### config.mk
export PLATFORM = ihp-sg13g2
export DESIGN_NAME = io_pad_mux
export DESIGN_NICKNAME = d
export VERILOG_FILES = /design/src/rtl/io_pad_mux.sv
export SDC_FILE = /design/constraint.sdc
export NUM_CORES = 1
export LEC_CHECK = 0
export ABC_CLOCK_PERIOD_IN_PS = 13100
export BUFFER_PORTS_ARGS = -buffer_cell sg13g2_buf_4
export CORE_ASPECT_RATIO = 0.5
export CORE_MARGIN = 22
export CORE_UTILIZATION = 35
export CTS_CLUSTER_SIZE = 6
export DETAILED_ROUTE_END_ITERATION = 10
export SLEW_MARGIN = 10
export SYNTH_ARGS = -nofsm -noshare
export SYNTH_HDL_FRONTEND = slang
export SYNTH_SLANG_ARGS = --single-unit
### constraint.sdc
create_clock -name wb_clk_i -period 13.1 [get_ports wb_clk_i]
set_input_delay 3.93 -clock wb_clk_i [delete_from_list [all_inputs] [get_ports wb_clk_i]]
set_output_delay 3.93 -clock wb_clk_i [all_outputs]
set_load 0.02 [all_outputs]
### src/rtl/io_pad_mux.sv
// io_pad_mux: run-time configurable pad multiplexer with input conditioning.
// Each pad picks one peripheral out/oeb pair via a Wishbone-programmed config
// register. Pad inputs are synchronised, optionally glitch-filtered and
// inverted, then broadcast back to every peripheral.
module io_pad_mux #(
   parameter int unsigned N_PADS = 38,
   parameter int unsigned N_FUNC = 4,
   parameter int unsigned FILT_W = 4
) (
   input  logic                       wb_clk_i,
   input  logic                       wb_rst_i,
   input  logic                       wbs_stb_i,
   input  logic                       wbs_cyc_i,
   input  logic                       wbs_we_i,
   input  logic [3:0]                 wbs_sel_i,
   input  logic [31:0]                wbs_adr_i,
   input  logic [31:0]                wbs_dat_i,
   output logic                       wbs_ack_o,
   output logic [31:0]                wbs_dat_o,
   input  logic [N_PADS*N_FUNC-1:0]   fn_out_i,
   input  logic [N_PADS*N_FUNC-1:0]   fn_oeb_i,
   output logic [N_PADS-1:0]          fn_in_o,
   input  logic [N_PADS-1:0]          io_in,
   output logic [N_PADS-1:0]          io_out,
   output logic [N_PADS-1:0]          io_oeb
);

   localparam int unsigned FSEL_W   = (N_FUNC > 1) ? $clog2(N_FUNC) : 1;
   localparam int unsigned FILT_MAX = (2 ** FILT_W) - 1;
   localparam int unsigned W_IN_LO  = 64;
   localparam int unsigned W_IN_HI  = 65;

   // Per-pad configuration
   logic [FSEL_W-1:0] r_fsel [N_PADS];
   logic [N_PADS-1:0] r_filt_en;
   logic [N_PADS-1:0] r_force_in;
   logic [N_PADS-1:0] r_inv;

   // Input conditioning state
   logic [N_PADS-1:0] r_s1;
   logic [N_PADS-1:0] r_s2;
   logic [N_PADS-1:0] r_filt;
   logic [FILT_W-1:0] r_cnt [N_PADS];

   // Bus interface state
   logic        r_ack;
   logic [31:0] r_dat;

   logic        w_access;
   logic        w_wr;
   logic [7:0]  w_word;
   logic [31:0] w_rd_data;
   logic [N_PADS-1:0] w_fn_in;
   logic [63:0] w_fn_in_64;
   logic [N_PADS-1:0] w_io_out;
   logic [N_PADS-1:0] w_io_oeb;
   logic        w_unused;

   assign w_access   = wbs_stb_i & wbs_cyc_i & ~r_ack;
   assign w_wr       = w_access & wbs_we_i;
   assign w_word     = wbs_adr_i[9:2];
   assign w_fn_in    = r_filt ^ r_inv;
   assign w_fn_in_64 = 64'(w_fn_in);

   // Address bits outside the word index, upper data bits and sel[3:2] carry no meaning here
   assign w_unused = ^{wbs_adr_i[31:10], wbs_adr_i[1:0], wbs_dat_i, wbs_sel_i[3:2]};

   // Config register writes; sel[0] gates the fsel byte, sel[1] the flag byte
   always_ff @(posedge wb_clk_i or posedge wb_rst_i) begin
      if (wb_rst_i) begin
         for (int p = 0; p < int'(N_PADS); p++) begin
            r_fsel[p] <= '0;
         end
         r_filt_en  <= '0;
         r_force_in <= '1;
         r_inv      <= '0;
      end else begin
         for (int p = 0; p < int'(N_PADS); p++) begin
            if (w_wr && (w_word == 8'(p))) begin
               if (wbs_sel_i[0]) begin
                  r_fsel[p] <= wbs_dat_i[FSEL_W-1:0];
               end
               if (wbs_sel_i[1]) begin
                  r_filt_en[p]  <= wbs_dat_i[8];
                  r_force_in[p] <= wbs_dat_i[9];
                  r_inv[p]      <= wbs_dat_i[10];
               end
            end
         end
      end
   end

   // Read-data mux: config words, then the two conditioned-input status words
   always_comb begin
      w_rd_data = '0;
      for (int p = 0; p < int'(N_PADS); p++) begin
         if (w_word == 8'(p)) begin
            w_rd_data = {21'b0, r_inv[p], r_force_in[p], r_filt_en[p], 8'(r_fsel[p])};
         end
      end
      if (w_word == 8'(W_IN_LO)) begin
         w_rd_data = w_fn_in_64[31:0];
      end
      if (w_word == 8'(W_IN_HI)) begin
         w_rd_data = w_fn_in_64[63:32];
      end
   end

   // Single-cycle ack with a forced idle cycle; read data is zero outside ack
   always_ff @(posedge wb_clk_i or posedge wb_rst_i) begin
      if (wb_rst_i) begin
         r_ack <= 1'b0;
         r_dat <= '0;
      end else begin
         r_ack <= w_access;
         r_dat <= (w_access && !wbs_we_i) ? w_rd_data : '0;
      end
   end

   // Synchroniser and per-pad glitch filter
   always_ff @(posedge wb_clk_i or posedge wb_rst_i) begin
      if (wb_rst_i) begin
         r_s1   <= '0;
         r_s2   <= '0;
         r_filt <= '0;
         for (int p = 0; p < int'(N_PADS); p++) begin
            r_cnt[p] <= '0;
         end
      end else begin
         r_s1 <= io_in;
         r_s2 <= r_s1;
         for (int p = 0; p < int'(N_PADS); p++) begin
            if (!r_filt_en[p]) begin
               r_filt[p] <= r_s2[p];
               r_cnt[p]  <= '0;
            end else if (r_s2[p] == r_filt[p]) begin
               r_cnt[p] <= '0;
            end else if (r_cnt[p] == FILT_W'(FILT_MAX - 1)) begin
               r_filt[p] <= r_s2[p];
               r_cnt[p]  <= '0;
            end else begin
               r_cnt[p] <= r_cnt[p] + FILT_W'(1);
            end
         end
      end
   end

   // Output mux; an out-of-range fsel parks the pad as an input driving 0
   always_comb begin
      w_io_out = '0;
      w_io_oeb = '1;
      for (int p = 0; p < int'(N_PADS); p++) begin
         for (int f = 0; f < int'(N_FUNC); f++) begin
            if (r_fsel[p] == FSEL_W'(f)) begin
               w_io_out[p] = fn_out_i[p*int'(N_FUNC) + f];
               w_io_oeb[p] = r_force_in[p] | fn_oeb_i[p*int'(N_FUNC) + f];
            end
         end
      end
   end

   assign io_out    = w_io_out;
   assign io_oeb    = w_io_oeb;
   assign fn_in_o   = w_fn_in;
   assign wbs_ack_o = r_ack;
   assign wbs_dat_o = r_dat;

endmodule

==> run summary, run 1 <==
Initial Util: 35.46%
max-fanout violation count: 1
Die H: 296.6 um
WL per Instance: 42.07 um
simple-gate portion of the synthesized area: 14.27%
CTS Buf Count: 99
Synth area leader: dfrbpq_1
Clock Skew: 0.01199 ns
post-synth top area share: 53.63%
Setup TNS Final: 0 ns
net count after synthesis: 2,598
CP Launch Point: fn_oeb_i[51]
Area Growth Syn to Fin: 24.20%
Initial DRC Count: 1,112
DRT Wirelength: 112.9 mm
CTS tree: done
drt drc: 0
Mean Syn Cell Area: 20.46 um2
I/O pin count: 562
total congestion overflow: 0
CP arrival: 4.57 ns
initial antenna violation count: 0
Fillers: 7,079
crit start category: primary input
register bit count reported by yosys: 489
mux share of post-synthesis cell area: 15.72%
largest family of logic cells by synthesized area: multiplexers
VDD IR max: 1.613 mV
vias in the first global route: 18.22k
Max Freq: 117.7 MHz
Post-Synthesis Cells: 2,183
share of cells above drive strength 1: 24.93%
TritonRoute pass-1 iters: 4
Final Slew Violations: 0
P_leak: 4879 nW
crit path cell chain: buf_4 -> mux4_1 -> nand2b_1 -> buf_4
Ant. Diodes: 0
worst min path class: reg2reg
Tap Cells: 0
Synth area leaders: dfrbpq_1, mux2_1, mux4_1
# rows: 66
Worst-Margin Slew: 0.6248 ns
GP Congestion: 0.5367
register area share after synthesis: 53.63%
FF+latch area: 23,960 um2
nets@finish: 3,085
sum of routed wire segments on Metal2: 66.16 mm
first-pass GRT wire length: 159.6 mm
Worst Min Path Start: r_s1[12]
Worst-Skew Late Latency: 0.34 ns
Netlist cell types: 38
synth cell count leaders: dfrbpq_1, mux2_1, buf_1
Max Cap Viol: 0
minimum clock period: 8.497 ns
Fin. Hold Viols: 0
slowest cell delay on critical path: 0.22 ns
Final ANT Viol Nets: 0
Worst setup EP type: output port
worst r2r src: wbs_ack_o
outcome: finished with violations
die area: 162,900 um2
most common cell in the netlist: dfrbpq_1
largest net degree at the start of global routing: 17
max layer used: Metal5
Post-CTS Setup Bufs: 0
port buffer count: 508
most frequent CP cell: buf_4
PwrDens: 72.39 nW/um2
Worst slew margin: 75.08%
Metal3 WL: 43.16 mm
Via-to-Cell Ratio: 6.594
Final Non-Filler Cells: 2,683
XOR/XNOR Fraction of Synth Area: 6.077%
clk slew on worst S/H paths: 0.02 ns
CP required: 9.17 ns
via count: 17.69k
Root Driver: buf_16
RSZ-0062 raised after global routing: false
clk buf depth: 3
failing checks: max-fanout violations
Core Box Area: 126,000 um2
post-CTS sizing: 0
Crit Path Class: in2out
clock sinks: 489
routed wl Metal4: 3.461 mm
CP max FO: 1
all-layer global routing usage: 8.689%
Multi-input gate area: 17,560 um2
Primary FF master, synth: dfrbpq_1
Synth Cell Area: 44,670 um2
Final Cycle Share: 64.86%
Die W: 549.2 um
YS warnings: 1
CTS HTree Levels: 4
post-DP HPWL: 93.28 mm
compound-cell area share of the yosys netlist: 3.243%
final setup violation count: 0
Inst Count DP: 2,569
Final Power: 4.016 mW
CP max stage cell: nand2b_1
Hold Buf Count CTS: 0
## through the flow
| stage | instance area [um2] | setup WS [ns] | utilization (%) | hold slack (ns) |
|---|---|---|---|---|
| 2_1_floorplan | 44670 | 0.7486 | - | 0.1836 |
| 3_3_place_gp | 50330 | 4.580 | 39.95 | 0.1844 |
| 3_5_place_dp | 50330 | 4.576 | 39.95 | 0.1842 |
| 4_1_cts | 55480 | 4.573 | 44.04 | 0.1743 |
| 5_1_grt | 55480 | 4.562 | 44.04 | 0.1909 |
| 6_report | 55480 | 4.603 | 44.04 | 0.1901 |
## worst paths after layout
| kind | to | slack (ns) | depth (start not counted) |
|---|---|---|---|
| max in group asynchronous | r_cnt[11] | 7.38 | 10 |
| max reg2reg | wbs_dat_o[19] | 10.79 | 7 |
| min | r_s2[12] | 0.19 | 0 |
| min reg2reg | r_s2[12] | 0.19 | 0 |
| max | io_oeb[12] | 4.60 | 4 |
| min in group asynchronous | r_s2[28] | 3.91 | 2 |
## metal layers
layer | global-route usage (%) | up-vias
Metal1 | - | 8843
Metal5 | 0 | -
Metal4 | 0.1296 | 15
Metal2 | 23.52 | 8429
Metal3 | 12.26 | 406
## state kept, by name (all words and copies together) (netlist names), 38 cells and up
signal / cells
r_fsel: 76
r_cnt: 152
r_filt_en: 38
r_inv: 38
r_s1: 38
r_filt: 38
r_force_in: 38
r_s2: 38
## cells by family (layout without fill, tap and decap cells)
kind of cell,Yosys count,after routing
mux,299,299
flops,489,489
xor+xnor,187,187
simple gates,732,732
compound gates,143,143
buf+inv,333,833
## power by group
part           switching [mW]  internal, mW  total [mW]
Clock                   0.526          1.25        1.78
Combinational          0.0855        0.0995       0.185
Sequential             0.0127          2.03        2.05
## critical path: cells and delay by family
| kind | cells | cell delay (ns) |
|---|---|---|
| and+or+nand+nor | 1 | 0.22 |
| buffers and inverters | 2 | 0.21 |
| muxes | 1 | 0.21 |
## final cells by class
class,instances,area share [%]
inverters,52,0.5200
clock buffers,114,9.281
flip-flops and latches,489,43.18
multi-input cells,1361,31.65
repair buffers,667,15.37
## cell usage in the layout (no fill, tap or decap), drive strengths merged, types with 6 or more instances in the layout
cell type and count:
nand3b 9, a22oi 35, o21ai 66, and3 7, inv 52, nand2 173
nor2 189, nand2b 60, nor4 14, nand3 142, nand4 49, buf 781
mux2 219, a221oi 9, nor2b 40, a21o 8, xor2 150, and4 6
nor3 14, mux4 80, a21oi 25, xnor2 37, and2 22, dfrbpq 489
Note: power is estimated with default switching activity, not from simulation.
==> run 2, diff against run 1 <==
ABC_CLOCK_PERIOD_IN_PS = 7830   (was 13100)
clock period = 7.83 ns   (was 13.1 ns; I/O delays follow)
==> run summary, run 2 (synthesized netlist as in run 1, its figures left out) <==
most frequent cells in the layout: buf_4, dfrbpq_1, mux2_1, nor2_1, buf_1
TritonRoute pass-1 iters: 5 (+1)
global route hottest layer: Metal2
max-fanout violation count: 1 (unchanged)
Final ANT Viol Nets: 0 (unchanged)
Setup TNS Final: 0 ns (unchanged)
post-CTS sizing: 0 (unchanged)
Worst slew margin: 73.49% (-1.6 points)
Die W: 549.2 um (unchanged)
PwrDens: 121.0 nW/um2 (+67%)
total congestion overflow: 0 (unchanged)
WHS: 0.1884 ns (-0.001724 ns)
CP required: 5.48 ns (-3.69 ns)
vias in the first global route: 18.25k (+0.20%)
Crit Path Class: in2out
P_leak: 4868 nW (-0.22%)
Root Driver: buf_16
die area: 162,900 um2 (unchanged)
Hold Buf Count CTS: 0 (unchanged)
Fillers: 7,113 (+0.48%)
worst min path class: reg2reg
nets@finish: 3,086 (+0.032%)
Worst setup EP type: output port
Core Box Area: 126,000 um2 (unchanged)
clk slew on worst S/H paths: 0.02 ns (about the same)
Initial DRC Count: 1,090 (-2.0%)
CP max FO: 1 (unchanged)
CTS HTree Levels: 4 (unchanged)
Max Cap Viol: 0 (unchanged)
commonest non-fill, non-tap cell in the layout: buf_4
Largest register FFs: 152 (unchanged)
Metal2 Use GR: 23.74% (+0.22 points)
Via-to-Cell Ratio: 6.600 (about the same)
share of cells above drive strength 1: 24.96% (+0.028 points)
Tap Cells: 0 (unchanged)
VDD IR max: 5.216 mV (+220%)
WL per Instance: 42.33 um (+0.62%)
post-DP HPWL: 93.92 mm (+0.69%)
Die H: 296.6 um (unchanged)
CP arrival: 2.98 ns (-1.59 ns)
port buffer count: 508 (unchanged)
Clock Skew: 0.01522 ns (+0.003226 ns)
Final Slew Violations: 0 (unchanged)
first-pass GRT wire length: 159.7 mm (about the same)
minimum clock period: 5.331 ns
failing checks: max-fanout violations
all-layer global routing usage: 8.738% (+0.049 points)
Area Growth Syn to Fin: 24.23% (about the same)
largest net degree at the start of global routing: 17 (unchanged)
CTS tree: done
GP Congestion: 0.5068 (-5.6%)
DRT Wirelength: 113.6 mm (+0.66%)
Initial Util: 35.46% (unchanged)
RSZ-0062 raised after global routing: false
# rows: 66 (unchanged)
grt Metal4 use: 0.1346% (+0.0051 points)
final setup violation count: 0 (unchanged)
Multi-input gate area: 17,560 um2 (unchanged)
GR Util Metal3: 12.26% (about the same)
Max Freq: 187.6 MHz
outcome: finished with violations
clk buf depth: 3 (unchanged)
Ant. Diodes: 0 (unchanged)
crit start category: primary input
Largest regs: r_cnt x152, r_fsel x76
FF+latch area: 23,960 um2 (unchanged)
Worst-Margin Slew: 0.6647 ns (+0.03987 ns)
Final Cycle Share: 68.09%
Fin. Hold Viols: 0 (unchanged)
via count: 17.72k (+0.12%)
clock sinks: 489 (unchanged)
Most flops, register: r_cnt
Worst-Skew Late Latency: 0.33 ns (about the same)
initial antenna violation count: 0 (unchanged)
drt drc: 0 (unchanged)
CTS Buf Count: 99 (unchanged)
Post-CTS Setup Bufs: 0 (unchanged)
I/O pin count: 562 (unchanged)
==> run 2: cell types whose count changed in the layout (fill, tap and decap cells not counted), sizes merged <==
cell / before / now
buf: 781 / 782
==> run 2: report_power, final <==
| part | switching (mW) | internal (mW) |
|---|---|---|
| clock | 0.878 | 2.10 |
| sequential | 0.0215 | 3.40 |
| combinational | 0.143 | 0.167 |
==> run 2: path summary, 6_finish.rpt <==
kind                              start       endpoint  slack (ns)  cells past startpoint
min reg2reg                    r_s1[31]       r_s2[31]        0.19                      0
min in group asynchronous      wb_rst_i       r_s1[18]        2.33                      2
max                        fn_oeb_i[51]     io_oeb[12]        2.50                      4
max reg2reg                   wbs_ack_o  wbs_dat_o[28]        5.62                      7
min                            r_s1[31]       r_s2[31]        0.19                      0
max in group asynchronous      wb_rst_i      r_cnt[24]        4.04                      8
==> run 2: stage by stage <==
step | setup slack, ns | power [mW] | utilization [%] | instances | instance area [um2]
2_1_floorplan | 1.140 | 3.627 | - | 2183 | 44670
3_3_place_gp | 2.477 | 3.755 | 39.96 | 2570 | 50340
3_5_place_dp | 2.478 | 3.759 | 39.96 | 2570 | 50340
4_1_cts | 2.476 | 6.727 | 44.05 | 2684 | 55490
5_1_grt | 2.453 | 6.843 | 44.05 | 2684 | 55490
6_report | 2.499 | 6.715 | 44.05 | 2684 | 55490
==> run 2: routing by layer <==
metal / wire length [um] / vias to the layer above / part of all wire (%)
Metal4: 3774 / 14 / 3.3
Metal3: 43000 / 456 / 38
Metal1: - / 8828 / -
Metal5: 98 / - / 0.086
Metal2: 66740 / 8417 / 59
==> run 2: layout make-up <==
cell class              count  share of cell area (%)
repair buffers            668                   15.38
flip-flops and latches    489                   43.17
inverters                  52                  0.5232
multi-input cells        1361                   31.65
clock buffers             114                   9.280
==> run 2: critical path, cell delays in order <==
cell and delay, ns:
buf_4 0.06, mux4_1 0.23, nand2b_1 0.20, buf_4 0.14
